$ cat src/rtl/sha_msg_padder.sv
// sha_msg_padder: FIPS 180-4 message padder feeding SHA-256/384/512 blocks to the scheduler.
// Optional 1024-bit block support is enabled by defining SHA_PAD_SHA512_EN.
module sha_msg_padder #(
   parameter int LEN_W = 64
) (
   input  logic          clk,
   input  logic          rst,
   input  logic [1:0]    hash_size,
   input  logic [31:0]   din,
   input  logic          din_valid,
   output logic          din_ready,
   input  logic          din_last,
   input  logic [1:0]    din_bytes,
   output logic [1023:0] blk_out,
   output logic          blk_valid,
   output logic          blk_last,
   input  logic          blk_ack
);
`ifdef SHA_PAD_SHA512_EN
   localparam int NW = 32;
`else
   localparam int NW = 16;
`endif
   localparam int AW = $clog2(NW);
   typedef enum logic [2:0] {IDLE, FILL, PAD, LEN, OUT} state_t;
   state_t r_state, w_state_nx;
   logic [5:0] r_wcnt, w_wcnt_nx, w_wc, w_bw, w_lw, w_add;
   logic [1:0] w_lsel;
   logic [LEN_W-1:0] r_len, w_len_nx, w_lbase, w_len_sum;
   logic r_extra, w_extra_nx, r_need80, w_need80_nx, r_last, w_last_nx;
   logic w_s512, w_hs, w_we, w_clr, w_unused;
   logic [AW-1:0] w_widx;
   logic [31:0] w_wdata, w_din_m;
   logic [127:0] w_len_ext;
   logic [31:0] r_mem [NW];
`ifdef SHA_PAD_SHA512_EN
   logic r_sha512;
   assign w_s512 = (r_state == IDLE) ? hash_size[1] : r_sha512;
`else
   assign w_s512 = 1'b0;
`endif
   assign w_unused  = ^hash_size;
   assign w_bw      = w_s512 ? 6'd32 : 6'd16;
   assign w_lw      = w_s512 ? 6'd4 : 6'd2;
   assign w_wc      = (r_state == IDLE) ? 6'd0 : r_wcnt;
   assign w_lbase   = (r_state == IDLE) ? '0 : r_len;
   assign w_add     = (din_last && din_bytes != 2'd0) ? {1'b0, din_bytes, 3'b000} : 6'd32;
   assign w_len_sum = w_lbase + LEN_W'(w_add);
   assign w_len_ext = 128'(r_len);
   assign w_lsel    = 2'(w_bw - 6'd1 - r_wcnt);
   assign w_hs      = din_valid & din_ready;
   assign din_ready = ~rst & (r_state == IDLE || r_state == FILL);
   assign blk_valid = (r_state == OUT);
   assign blk_last  = r_last;
   // the 0x80 terminator replaces the first invalid byte of a partial last word
   assign w_din_m = (!din_last || din_bytes == 2'd0) ? din :
                    (din_bytes == 2'd1) ? {din[31:24], 24'h800000} :
                    (din_bytes == 2'd2) ? {din[31:16], 16'h8000} : {din[31:8], 8'h80};
   always_comb begin
      w_state_nx  = r_state;
      w_wcnt_nx   = r_wcnt;
      w_len_nx    = r_len;
      w_extra_nx  = r_extra;
      w_need80_nx = r_need80;
      w_last_nx   = r_last;
      w_we        = 1'b0;
      w_clr       = 1'b0;
      w_widx      = r_wcnt[AW-1:0];
      w_wdata     = w_din_m;
      case (r_state)
         IDLE, FILL: if (w_hs) begin
            w_we        = 1'b1;
            w_widx      = w_wc[AW-1:0];
            w_wcnt_nx   = w_wc + 6'd1;
            w_len_nx    = w_len_sum;
            w_need80_nx = din_last & (din_bytes == 2'd0);
            w_extra_nx  = 1'b0;
            w_last_nx   = 1'b0;
            w_state_nx  = din_last ? PAD : (w_wc + 6'd1 == w_bw) ? OUT : FILL;
         end
         // a terminator at or past the length field never meets BW-LW, so it spills into an extra block
         PAD: if (r_wcnt == w_bw) begin
            w_state_nx = OUT;
            w_extra_nx = 1'b1;
         end else if (r_need80) begin
            w_we        = 1'b1;
            w_wdata     = 32'h8000_0000;
            w_wcnt_nx   = r_wcnt + 6'd1;
            w_need80_nx = 1'b0;
         end else if (r_wcnt == w_bw - w_lw) begin
            w_state_nx = LEN;
         end else begin
            w_wcnt_nx = r_wcnt + 6'd1;
         end
         LEN: begin
            w_we      = 1'b1;
            w_wdata   = w_len_ext[{w_lsel, 5'd0} +: 32];
            w_wcnt_nx = r_wcnt + 6'd1;
            if (r_wcnt == w_bw - 6'd1) begin
               w_state_nx = OUT;
               w_last_nx  = 1'b1;
            end
         end
         OUT: if (blk_ack) begin
            w_clr      = 1'b1;
            w_wcnt_nx  = 6'd0;
            w_last_nx  = 1'b0;
            w_extra_nx = 1'b0;
            w_state_nx = r_last ? IDLE : r_extra ? PAD : FILL;
         end
         default: w_state_nx = IDLE;
      endcase
   end
   always_ff @(posedge clk or posedge rst) begin
      if (rst) begin
         r_state  <= IDLE;
         r_wcnt   <= '0;
         r_len    <= '0;
         r_extra  <= 1'b0;
         r_need80 <= 1'b0;
         r_last   <= 1'b0;
`ifdef SHA_PAD_SHA512_EN
         r_sha512 <= 1'b0;
`endif
         for (int i = 0; i < NW; i++) r_mem[i] <= '0;
      end else begin
         r_state  <= w_state_nx;
         r_wcnt   <= w_wcnt_nx;
         r_len    <= w_len_nx;
         r_extra  <= w_extra_nx;
         r_need80 <= w_need80_nx;
         r_last   <= w_last_nx;
`ifdef SHA_PAD_SHA512_EN
         if (w_hs && r_state == IDLE) r_sha512 <= w_s512;
`endif
         if (w_clr) for (int i = 0; i < NW; i++) r_mem[i] <= '0;
         else if (w_we) r_mem[w_widx] <= w_wdata;
      end
   end
   always_comb begin
      blk_out = '0;
`ifdef SHA_PAD_SHA512_EN
      if (r_sha512) for (int i = 0; i < 32; i++) blk_out[1023-32*i -: 32] = r_mem[i];
      else for (int i = 0; i < 16; i++) blk_out[1023-64*i -: 64] = {32'h0, r_mem[i]};
`else
      for (int i = 0; i < 16; i++) blk_out[1023-64*i -: 64] = {32'h0, r_mem[i]};
`endif
   end
endmodule

$ cat config.mk
export PLATFORM = ihp-sg13g2
export DESIGN_NAME = sha_msg_padder
export DESIGN_NICKNAME = d
export VERILOG_FILES = /design/src/rtl/sha_msg_padder.sv
export SDC_FILE = /design/constraint.sdc
export NUM_CORES = 1
export LEC_CHECK = 0
export ABC_AREA = 1
export ABC_CLOCK_PERIOD_IN_PS = 18100
export CAP_MARGIN = 15
export CELL_PAD_IN_SITES_DETAIL_PLACEMENT = 0
export CELL_PAD_IN_SITES_GLOBAL_PLACEMENT = 1
export CORE_MARGIN = 24
export CORE_UTILIZATION = 45
export CTS_CLUSTER_DIAMETER = 50
export DETAILED_ROUTE_END_ITERATION = 8
export DONT_BUFFER_PORTS = 1
export HOLD_SLACK_MARGIN = 0.02
export PLACE_DENSITY = 0.86
export REMOVE_ABC_BUFFERS = 1
export SLEW_MARGIN = 20
export SYNTH_ARGS = -nofsm -noshare
export SYNTH_HDL_FRONTEND = slang
export SYNTH_SLANG_ARGS = --single-unit
$ cat constraint.sdc
create_clock -name clk -period 18.1 [get_ports clk]
set_input_delay 5.43 -clock clk [delete_from_list [all_inputs] [get_ports clk]]
set_output_delay 5.43 -clock clk [all_outputs]
set_load 0.1 [all_outputs]
==> summary.txt, run 1 <==
Flow run
  – Max Cap Viol: 0

Global routing
  – GRT Util Overall: approximately an eighth
  – Initial antenna violation count: 0
  – First-pass GRT wire length: 198 mm
  – Gr ovfl total: 0
  – Vias in the first global route: about 20000
  – Largest net degree at the start of global routing: 17

Yosys
  – Post-synth top area share: 58.9%
  – Synthesized area per cell: around 16 µm²
  – Synth top area cells: dfrbpq_1 59%, o21ai_1 10%, nand2_1 9.5%, buf_1 9.3%, inv_1 2.4%
  – Seq cells post-synth: between 500 and 600
  – Yosys cell types: 31
  – Sequential-to-total area share from yosys stat: 58.9%
  – Synth area leader: dfrbpq_1
  – Most frequent cells after synthesis: 640 x nand2_1, 622 x buf_1, 585 x dfrbpq_1
  – Post-Syn Area: 48700 µm²
  – Most common cell in the netlist: nand2_1
  – Syn Inst Count: 3092
  – Top FF cell, synth: dfrbpq_1
  – Yosys warns: 1

Power and ir drop
  – Static Leakage: 3.60 µW
  – P per Cell Area: ~110 nW/µm²
  – Max VDD drop: 1.56 mV

Timing
  – Final Skew: slightly above 0.05 ns
  – RSZ-0062 raised after global routing: no
  – Setup tns final: 0 ns
  – Slew Viols, Final: 0
  – Final min period: 11.52 ns
  – Slew HR: 58.8%
  – Period utilization: 63.6%
  – Endpoints failing setup: 0
  – Final hold violation count: 0
  – Slew @ Worst Pin: around 1.0 ns
  – Max-fanout violation count: 1
  – Fmax: 86.8 MHz

Clocking
  – CTS Root Cell: buf_16
  – Post_cts resized: 0
  – Clk slew on worst S/H paths: around 0.020 ns
  – CTS Buf Count: 104
  – Clock Path Buffers: 3
  – CTS tree: built
  – Clock Latency Late Sink: 0.37 ns
  – Post-CTS Setup Inserts: 0
  – Htree depth: 4
  – Clk sink count: 585
  – Hold_buf cts: 0

Drt
  – Antenna-violating nets left: 0
  – Via count: 20304
  – Post-Route WL: between 100 and 150 mm
  – Vias/cell: 6.12
  – DRC violations left: 0
  – Iteration-0 DRC Markers: 1300
  – Avg WL per Cell: 44.3 µm
  – Iteration count of the initial detailed-routing pass: 5

Critical path
  – Critical path required time: 12.67 ns
  – CP max-delay cell: nor2_1
  – CP Buf/Inv Count: 0
  – Crit path max fanout: 2
  – Crit-path max cell delay: 0.66 ns
  – Crit end category: output pin
  – Flop2flop setup slack: about 14 ns
  – WP depth: 1
  – Worst setup path category: input pin to output pin
  – CP Capture Point: din_ready
  – R2r endpoint: blk_out[854]
  – Worst endpoint data arrival time: 6.09 ns
  – Startpoint types: input pin
  – CP cell instances: nor2_1
  – Setup crit start: rst
  – Cell depth of the worst flop-to-flop path: 18
  – Critical R2R Launch: r_state[2]
  – CP top delay family: simple AND/OR/NAND/NOR gates

Floorplanning
  – Die area: 142000 µm²
  – Die H: around 380 µm
  – TAP cells: 0
  – I/O Pins: between 1000 and 1500
  – Initial cell density of the core: a little under half
  – Chip Width: 377 µm
  – Row count: 86
  – CORE AREA: about 110000 µm²

Placed design
  – Placed Area: 48900 µm²
  – Port Buffers: 0
  – Placed Cells: between 3000 and 4000
  – Routability cong.: between 0.6 and 0.7
  – HPWL Detailed: between 100 and 150 mm

Finish
  – Layout cell share with drive strength beyond 1: 5.06%
  – Final nets: 3314
  – Fillcell total: 5822
  – Multi-input logic area: 13300 µm²
  – Antenna cells: 0
  – Layout Cells excl Fill: about 3300
  – FF/Latch Area: 28700 µm²
  – Post-route cell area: 54700 µm²
  – Layout area overhead: 12.3%

Status
  – Failing checks: max-fanout violations
  – Status: finished, violations left

Worst hold path
  – Worst Hold Class: flop to flop
## cells by family after synthesis
logic type	share of synthesized area (%)
buffers and inverters	13.8
AOI/OAI and AO/OA	11.6
DFF	58.9
other	0.0149
and+or+nand+nor	14.2
xor gates and xnor gates	1.49
## cells in the final DEF (no fill, tap or decap), drive strengths merged, types with 3 or more instances in the layout
master	instances
nor3	40
and3	4
a21oi	33
xnor2	41
xor2	9
nand3	38
nand2	649
nand2b	7
nor2b	10
nor2	134
o21ai	540
tielo	512
dfrbpq	585
a21o	3
nor4	7
inv	248
a22oi	34
buf	408
nand4	9
## routing by layer
layer	up-vias	routed length (µm)	track usage (%)	part of all wire (%)
Metal5	-	444	0.0955	0.30
Metal4	20	5430	0.564	3.7
Metal3	642	69200	21.9	47
Metal2	9932	72000	29.9	49
Metal1	9710	-	-	-
## final cells by class
cell class	instances	share of cell area, %
inverters	223	2.24
clock buffers	126	10.2
multi-input cells	1565	24.3
repair buffers	282	3.74
tie cells	512	6.79
clock inverters	25	0.348
flip-flops and latches	585	52.4
## worst min path at each step
stage              start   endpoint  slack [ns]  cells past startpoint
6_report        r_len[3]   r_len[3]        0.31                      2
3_5_place_dp    r_len[3]   r_len[3]        0.31                      2
4_1_cts        r_len[24]  r_len[30]        0.30                      2
3_3_place_gp    r_len[6]   r_len[6]        0.31                      2
2_1_floorplan   r_need80   r_need80        0.28                      2
5_1_grt        r_len[24]  r_len[30]        0.30                      2
## registers in the layout, indices dropped and copies added, names as in the netlist
signal and flops:
blk_last 1, r_len 61, r_wcnt 6, r_need80 1, blk_out 512, r_extra 1, r_state 3
## through the flow
stage          total power (µW)  util (%)  worst slack (ns)  hold WS, ns
2_1_floorplan              4380         -              2.65        0.280
3_3_place_gp               4770      45.8              6.58        0.307
3_5_place_dp               4790      45.8              6.57        0.309
4_1_cts                    6220      51.2              6.57        0.300
5_1_grt                    6390      51.2              6.55        0.302
6_report                   6230      51.2              6.58        0.315
## power by group
part           internal, µW  switching (µW)  total [µW]
registers              2340            1550        3890
logic                   182             713         896
clock network           992             444        1440
total                  3510            2710        6230
Power figures use the tool's default switching activity.
==> run 2, diff against run 1 <==
--- a/config.mk
+++ b/config.mk
@@ -5,13 +5,13 @@
 export SDC_FILE = /design/constraint.sdc
 export NUM_CORES = 1
 export LEC_CHECK = 0
-export ABC_AREA = 1
-export ABC_CLOCK_PERIOD_IN_PS = 18100
+export ABC_AREA = 0
+export ABC_CLOCK_PERIOD_IN_PS = 9400
 export CAP_MARGIN = 15
 export CELL_PAD_IN_SITES_DETAIL_PLACEMENT = 0
 export CELL_PAD_IN_SITES_GLOBAL_PLACEMENT = 1
 export CORE_MARGIN = 24
-export CORE_UTILIZATION = 45
+export CORE_UTILIZATION = 43
 export CTS_CLUSTER_DIAMETER = 50
 export DETAILED_ROUTE_END_ITERATION = 8
 export DONT_BUFFER_PORTS = 1
==> constraint.sdc (replaced) <==
create_clock -name clk -period 9.4 [get_ports clk]
set_input_delay 2.82 -clock clk [delete_from_list [all_inputs] [get_ports clk]]
set_output_delay 2.82 -clock clk [all_outputs]
set_load 0.1 [all_outputs]
==> run 2 against run 1 <==
The run still ends with max-fanout violations unresolved. Area after synthesis is 8.3% higher. Wire length is 8.9% higher. First-iteration DRC count is 31% higher. Clock skew is 0.014 ns lower. Critical path depth stayed put. Non-clock buffer count is 134 higher. Worst hold slack better by 0.0043 ns. Register-to-register slack worse by 8.0 ns. Sequential share of layout area is 3.0 points lower. Largest power group unchanged.
==> summary.txt, run 2 <==
Finish
  – Max FFs per register: 512 (unchanged)
  – Final nets: 3559 (was 3314)
  – Antenna cells: 0 (unchanged)
  – Fin util: 47.7% (was 51.2%)
  – Post-route cell area: 58000 µm² (was 54700 µm²)
  – Layout cell share with drive strength beyond 1: 4.79% (was 5.06%)
  – Most frequent cells in the layout: 745 x nor2_1, 585 x dfrbpq_1, 512 x tielo, 414 x buf_1, 331 x nor3_1 (was 640 x nand2_1, 585 x dfrbpq_1, 540 x o21ai_1, 512 x tielo, 282 x buf_1)
  – FF/Latch Area: 28700 µm² (unchanged)
  – Most common cell after layout, fill and taps aside: nor2_1 (was nand2_1)
  – Multi-input logic area: 16300 µm² (was 13300 µm²)
  – Layout area overhead: 9.98% (was 12.3%)
  – Fillcell total: 6892 (was 5822)

Yosys
  – Xor/xnor share of the synthesized area: 1.40% (was 1.49%)
  – Top FF cell, synth: dfrbpq_1 (unchanged)
  – Post-Syn Area: 52800 µm² (was 48700 µm²)
  – Main combinational cell family by area after synthesis: simple AND/OR/NAND/NOR gates (unchanged)
  – Proportion of synthesized area in mux cells: 0.138% (was 0%)
  – Post-synth top area share: 54.3% (was 58.9%)
  – Post-synthesis compound-gate area fraction: 6.62% (was 11.6%)
  – Simple-gate share of the synthesized area: 22.7% (was 14.2%)
  – Sequential-to-total area share from yosys stat: 54.3% (was 58.9%)
  – Most frequent cells after synthesis: 745 x nor2_1, 625 x buf_1, 585 x dfrbpq_1 (was 640 x nand2_1, 622 x buf_1, 585 x dfrbpq_1)
  – Seq cells post-synth: 585 (unchanged)
  – Synthesized area per cell: 15.7 µm² (about the same)
  – Syn Inst Count: 3353 (was 3092)
  – Synth area leader: dfrbpq_1 (unchanged)
  – Synth top area cells: dfrbpq_1 54%, nor2_1 10%, buf_1 8.6%, nor3_1 5.7%, buf_2 2.7% (was dfrbpq_1 59%, o21ai_1 10%, nand2_1 9.5%, buf_1 9.3%, inv_1 2.4%)
  – Most common cell in the netlist: nor2_1 (was nand2_1)
  – Yosys cell types: 37 (was 31)
  – Yosys warns: 1 (unchanged)

Global routing
  – First-pass GRT wire length: 218 mm (was 198 mm)
  – Gr ovfl total: 0 (unchanged)
  – GRT Util Overall: 12.6% (was 12.9%)
  – Largest net degree at the start of global routing: 80 (was 17)
  – GR Util Metal4: 0.213% (was 0.564%)
  – Metal2 Usage GRT: 29.2% (was 29.9%)
  – Busiest grt layer: Metal2 (unchanged)
  – Vias in the first global route: 22785 (was 20347)
  – Initial antenna violation count: 0 (unchanged)
  – GR Util Metal3: 21.5% (was 21.9%)

Clocking
  – Clk slew on worst S/H paths: 0.02 ns (about the same)
  – Clock Path Buffers: 3 (unchanged)
  – CTS tree: built (unchanged)
  – CTS Buf Count: 107 (was 104)
  – Hold_buf cts: 0 (unchanged)
  – Post-CTS Setup Inserts: 0 (unchanged)
  – Post_cts resized: 0 (unchanged)
  – Htree depth: 4 (unchanged)
  – Clock Latency Late Sink: 0.36 ns (was 0.37 ns)
  – CTS Root Cell: buf_16 (unchanged)
  – Clk sink count: 585 (unchanged)

Power and ir drop
  – Power Internal: 7000 µW (was 3510 µW)
  – Share of power burned in registers: 63.9% (was 62.5%)
  – P per Cell Area: 216 nW/µm² (was 114 nW/µm²)
  – Logic pwr share: 13.3% (was 14.4%)
  – Static Leakage: 4.32 µW (was 3.60 µW)
  – Net Sw Frac: 44.0% (was 43.5%)
  – Clock power share: 22.8% (was 23.1%)
  – Max VDD drop: 3.50 mV (was 1.56 mV)
  – P_sw: 5500 µW (was 2710 µW)

Timing
  – Final WS setup: 3.08 ns (was 6.58 ns)
  – RSZ-0062 raised after global routing: no (unchanged)
  – Slew HR: 47.1% (was 58.8%)
  – Slew Viols, Final: 0 (unchanged)
  – Final min period: roughly 6.3 ns
  – Final Skew: 0.0369 ns (was 0.0510 ns)
  – Max-fanout violation count: 1 (unchanged)
  – Slew @ Worst Pin: 1.33 ns (was 1.03 ns)
  – Fmax: between 150 and 200 MHz
  – Final hold violation count: 0 (unchanged)
  – Endpoints failing setup: 0 (unchanged)
  – Period utilization: 67.2%

Floorplanning
  – Chip Width: 398 µm (was 377 µm)
  – TAP cells: 0 (unchanged)
  – Die area: 159000 µm² (was 142000 µm²)
  – Initial cell density of the core: 43.4% (was 45.6%)
  – Die H: 398 µm (was 377 µm)
  – I/O Pins: 1068 (unchanged)
  – CORE AREA: 122000 µm² (was 107000 µm²)
  – Row count: 92 (was 86)

Drt
  – DRC violations left: 0 (unchanged)
  – Via count: 22612 (was 20304)
  – Iteration-0 DRC Markers: 1709 (was 1300)
  – Antenna-violating nets left: 0 (unchanged)
  – Post-Route WL: 160 mm (was 147 mm)
  – Avg WL per Cell: 44.9 µm (was 44.3 µm)
  – Vias/cell: 6.34 (was 6.12)
  – Iteration count of the initial detailed-routing pass: 5 (unchanged)

Placed design
  – Place WS: 3.08 ns (was 6.57 ns)
  – Port Buffers: 0 (unchanged)
  – Placed Area: 52000 µm² (was 48900 µm²)
  – HPWL Detailed: 129 mm (was 118 mm)
  – Routability cong.: 0.624 (was 0.651)

Critical path
  – R2r endpoint: blk_out[927] (was blk_out[854])
  – Worst setup path category: input pin to output pin (unchanged)
  – Crit-path max cell delay: 0.67 ns (was 0.66 ns)
  – Crit end category: output pin (unchanged)
  – Critical R2R Launch: r_state[1] (was r_state[2])
  – Cell depth of the worst flop-to-flop path: 9 (was 18)
  – Startpoint types: input pin (unchanged)
  – Worst endpoint data arrival time: 3.50 ns (was 6.09 ns)
  – CP Buf/Inv Count: 0 (unchanged)
  – CP max-delay cell: nor3_2 (was nor2_1)
  – Crit path max fanout: 5 (was 2)
  – CP cell instances: nor3_2 (was nor2_1)
  – CP top delay family: simple AND/OR/NAND/NOR gates (unchanged)
  – Critical path required time: 6.58 ns (was 12.67 ns)
  – Flop2flop setup slack: 5.86 ns (was 13.87 ns)

Flow run
  – Max Cap Viol: 0 (unchanged)

Worst hold path
  – Worst hold path depth: 2 (unchanged)
  – WHS Endpoint: r_len[63] (was r_len[3])
  – Hold Startpoint: r_len[63] (was r_len[3])
  – Worst Hold Class: flop to flop (unchanged)

Status
  – Failing checks: max-fanout violations (unchanged)
  – Status: finished, violations left (unchanged)
[run 2: changes by cell type after synthesis, sizes merged, moves of 21 or more]
cell	change
a221oi	+76
nand2	-512
a22oi	+21
nand3	+70
nor3	+298
o21ai	-385
nor2	+612
inv	-158
buf	+153
[run 2: final cells by class]
cell class,count,area share (%)
tie,512,6.40
inverter,65,0.625
sequential,585,49.4
clock buffer,133,10.0
multi-input combinational,1831,28.1
timing repair buffer,416,5.21
clock inverter,27,0.291
[run 2: cell families after synthesis]
group	Yosys count
AND/OR/NAND/NOR	1451
buffers and inverters	936
flip-flops	585
AO/OA/AOI/OAI	325
XOR/XNOR	51
multiplexers	4
other	1
[run 2: tightest hold or removal path, stage by stage, from the launching register on]
cell,delay (ns)
dfrbpq_1,0.18
nand2_1,0.05
xor2_1,0.06
[run 2: per-layer routing]
layer   up-vias  routed length (µm)  share of wire [%]
Metal4       17                4530                2.8
Metal5        -                 380               0.24
Metal3      646               75500                 47
Metal2    11100               79700                 50
Metal1    10849                   -                  -
[run 2: power by group through the flow]
stage               combinational [µW]  clock (µW)  sequential (µW)
floorplan                         1180           0             7780
global placement                  1590           0             8010
global route                      1830        2950             8050
CTS                               1640        2850             8000
finish                            1660        2860             7990
detailed placement                1630           0             8020
[run 2: how the worst max path moves through the flow]
| stage | cells after the start | from | end | slack [ns] |
|---|---|---|---|---|
| floorplan | 1 | rst | blk_last | -3.44 |
| global placement | 1 | rst | din_ready | 3.08 |
| detailed placement | 1 | rst | din_ready | 3.08 |
| CTS | 1 | rst | din_ready | 3.07 |
| global route | 1 | rst | din_ready | 3.05 |
| finish | 1 | rst | din_ready | 3.08 |
[run 2: per-stage QoR]
stage	TNS [ns]	instances	power, µW	hold slack (ns)
after floorplan	-2014.48	2993	8950	0.271
after global placement	0	3409	9600	0.304
after detailed placement	0	3409	9650	0.308
after CTS	0	3569	12500	0.316
after global routing	0	3569	12800	0.339
final	0	3569	12500	0.319
==> run 3, diff against run 2 <==
--- a/config.mk
+++ b/config.mk
@@ -6,12 +6,12 @@
 export NUM_CORES = 1
 export LEC_CHECK = 0
 export ABC_AREA = 0
-export ABC_CLOCK_PERIOD_IN_PS = 9400
+export ABC_CLOCK_PERIOD_IN_PS = 6300
 export CAP_MARGIN = 15
 export CELL_PAD_IN_SITES_DETAIL_PLACEMENT = 0
 export CELL_PAD_IN_SITES_GLOBAL_PLACEMENT = 1
 export CORE_MARGIN = 24
-export CORE_UTILIZATION = 43
+export CORE_UTILIZATION = 45
 export CTS_CLUSTER_DIAMETER = 50
 export DETAILED_ROUTE_END_ITERATION = 8
 export DONT_BUFFER_PORTS = 1
==> constraint.sdc (replaced) <==
create_clock -name clk -period 6.3 [get_ports clk]
set_input_delay 1.89 -clock clk [delete_from_list [all_inputs] [get_ports clk]]
set_output_delay 1.89 -clock clk [all_outputs]
set_load 0.1 [all_outputs]
==> run 3 against run 2 <==
The flow still finishes with violations (max-fanout violations). Clock skew up 0.013 ns. Critical endpoint is now blk_out[909]. Final area grew 0.28%. Largest cell class unchanged. Clock-buffer cell count is 3 higher. Sequential power grew 49%. Critical path type is now input pin to flop. Clock power rose by 51%. Global-route usage is 0.52 points higher. Worst hold slack got worse by 0.0024 ns. Setup slack got worse by 1.5 ns. Utilization grew 2.9 points.
==> summary.txt, run 3 (synthesized netlist as in run 2, its figures left out) <==
Drt
  – Via count: 22670 (was 22612)
  – DRC violations left: 0 (unchanged)
  – Iteration count of the initial detailed-routing pass: 5 (unchanged)
  – Antenna-violating nets left: 0 (unchanged)
  – Post-Route WL: 160 mm (about the same)
  – Avg WL per Cell: 44.6 µm (was 44.9 µm)
  – Vias/cell: 6.33 (was 6.34)
  – Iteration-0 DRC Markers: 1695 (was 1709)

Global routing
  – Vias in the first global route: 22608 (was 22785)
  – GRT Util Overall: 13.1% (was 12.6%)
  – First-pass GRT wire length: 218 mm (about the same)
  – Initial antenna violation count: 1 (was 0)
  – Largest net degree at the start of global routing: 80 (unchanged)
  – Gr ovfl total: 0 (unchanged)

Timing
  – Slew @ Worst Pin: 1.55 ns (was 1.33 ns)
  – RSZ-0062 raised after global routing: no (unchanged)
  – Period utilization: 75.2%
  – Hold WS: 0.317 ns (was 0.319 ns)
  – Final Skew: 0.0503 ns (was 0.0369 ns)
  – Slew HR: 38.0% (was 47.1%)
  – Slew Viols, Final: 0 (unchanged)
  – Max-fanout violation count: 1 (unchanged)
  – Fmax: 211 MHz
  – Endpoints failing setup: 0 (unchanged)
  – Final hold violation count: 0 (unchanged)
  – Final WS setup: 1.56 ns (was 3.08 ns)
  – Final min period: 4.74 ns

Placed design
  – HPWL Detailed: 129 mm (about the same)
  – Placed Cells: 3416 (was 3409)
  – Place WS: 1.21 ns (was 3.08 ns)
  – Placed Area: 52100 µm² (was 52000 µm²)
  – Routability cong.: 0.624 (about the same)
  – Port Buffers: 0 (unchanged)

Finish
  – FF/Latch Area: 28700 µm² (unchanged)
  – Final nets: 3570 (was 3559)
  – Max FFs per register: 512 (unchanged)
  – Layout cell share with drive strength beyond 1: 5.22% (was 4.79%)
  – Layout area overhead: 10.3% (was 9.98%)
  – Layout Cells excl Fill: 3581 (was 3569)
  – Antenna cells: 0 (unchanged)
  – Most common cell after layout, fill and taps aside: nor2_1 (unchanged)
  – Multi-input logic area: 16300 µm² (unchanged)
  – Most frequent cells in the layout: 745 x nor2_1, 585 x dfrbpq_1, 512 x tielo, 416 x buf_1, 331 x nor3_1 (was 745 x nor2_1, 585 x dfrbpq_1, 512 x tielo, 414 x buf_1, 331 x nor3_1)
  – Post-route cell area: 58200 µm² (was 58000 µm²)
  – Fillcell total: 6405 (was 6892)

Critical path
  – Crit-path max cell delay: 0.99 ns (was 0.67 ns)
  – Critical path required time: 6.50 ns (was 6.58 ns)
  – Cell depth of the worst flop-to-flop path: 11 (was 9)
  – Crit path max fanout: 8 (was 5)
  – CP max-delay cell: nor4_1 (was nor3_2)
  – CP cell instances: nor3_2 -> buf_1 -> and2_1 -> a21oi_2 -> nor4_1 -> buf_2 -> buf_1 -> buf_1 -> nor2_1 -> nor3_1 (was nor3_2)
  – Startpoint types: input pin (unchanged)
  – Critical R2R Launch: r_state[2] (was r_state[1])
  – Worst endpoint data arrival time: 4.94 ns (was 3.50 ns)
  – R2r endpoint: blk_out[909] (was blk_out[927])
  – Worst setup path category: input pin to flop (was input pin to output pin)
  – Flop2flop setup slack: 2.72 ns (was 5.86 ns)
  – Crit end category: flop (was output pin)
  – Most common cell on crit path: buf_1

Floorplanning
  – Chip Width: 390 µm (was 398 µm)
  – CORE AREA: 115000 µm² (was 122000 µm²)
  – TAP cells: 0 (unchanged)
  – I/O Pins: 1068 (unchanged)
  – Row count: 89 (was 92)
  – Die area: 152000 µm² (was 159000 µm²)
  – Initial cell density of the core: 45.8% (was 43.4%)
  – Die H: 390 µm (was 398 µm)

Clocking
  – CTS tree: built (unchanged)
  – Post_cts resized: 0 (unchanged)
  – CTS Buf Count: 111 (was 107)
  – Post-CTS Setup Inserts: 0 (unchanged)
  – Htree depth: 4 (unchanged)
  – CTS Root Cell: buf_16 (unchanged)
  – Hold_buf cts: 0 (unchanged)
  – Clk sink count: 585 (unchanged)
  – Clk slew on worst S/H paths: 0.02 ns (about the same)
  – Clock Path Buffers: 3 (unchanged)
  – Clock Latency Late Sink: 0.37 ns (was 0.36 ns)

Worst hold path
  – Worst hold path depth: 2 (unchanged)
  – Hold Startpoint: r_len[63] (unchanged)
  – Worst Hold Class: flop to flop (unchanged)
  – WHS Endpoint: r_len[63] (unchanged)

Power and ir drop
  – Max VDD drop: 4.13 mV (was 3.50 mV)
  – Static Leakage: 3.90 µW (was 4.32 µW)
  – P per Cell Area: 322 nW/µm² (was 216 nW/µm²)
  – Overall Power: 18700 µW (was 12500 µW)

Status
  – Status: finished, violations left (unchanged)
  – Failing checks: max-fanout violations (unchanged)

Flow run
  – Max Cap Viol: 0 (unchanged)
run 3: worst max-delay path, delay by kind of cell:
kind                   cells  cell delay (ns)
and+or+nand+nor            5             1.58
buffers and inverters      4             1.31
AOI/OAI and AO/OA          1             0.15
run 3: where the power goes:
group          total, µW  internal, µW  switching [µW]
clock network       4310          2990            1320
logic               2490           655            1840
registers          11900          6830            5090
total              18700         10500            8240
run 3: through the flow:
step	TNS [ns]	util, %
final	0	50.5
after detailed placement	0	45.3
after CTS	0	50.5
after floorplan	-3283.93	-
after global placement	0	45.3
after global routing	0	50.5
run 3: metal layers:
| metal | vias to the layer above | track usage, % | wire length [µm] |
|---|---|---|---|
| Metal5 | - | 0 | 183 |
| Metal4 | 18 | 0 | 4290 |
| Metal3 | 674 | 22.1 | 74600 |
| Metal2 | 11101 | 31.1 | 80600 |
| Metal1 | 10877 | - | - |
run 3: worst max-delay path by stage:
stage	slack [ns]	start	to	depth (start not counted)
3_3_place_gp	1.23	rst	blk_out[912]	10
2_1_floorplan	-5.61	rst	blk_last	1
5_1_grt	1.48	rst	blk_out[915]	10
3_5_place_dp	1.21	rst	blk_out[914]	10
6_report	1.56	rst	blk_out[909]	10
4_1_cts	1.63	rst	blk_out[910]	10
run 3: cell type report:
class / instances / area share [%]
sequential: 585 / 49.3
timing repair buffer: 423 / 5.31
clock inverter: 29 / 0.377
multi-input combinational: 1831 / 28.0
tie: 512 / 6.39
inverter: 65 / 0.624
clock buffer: 136 / 10.1
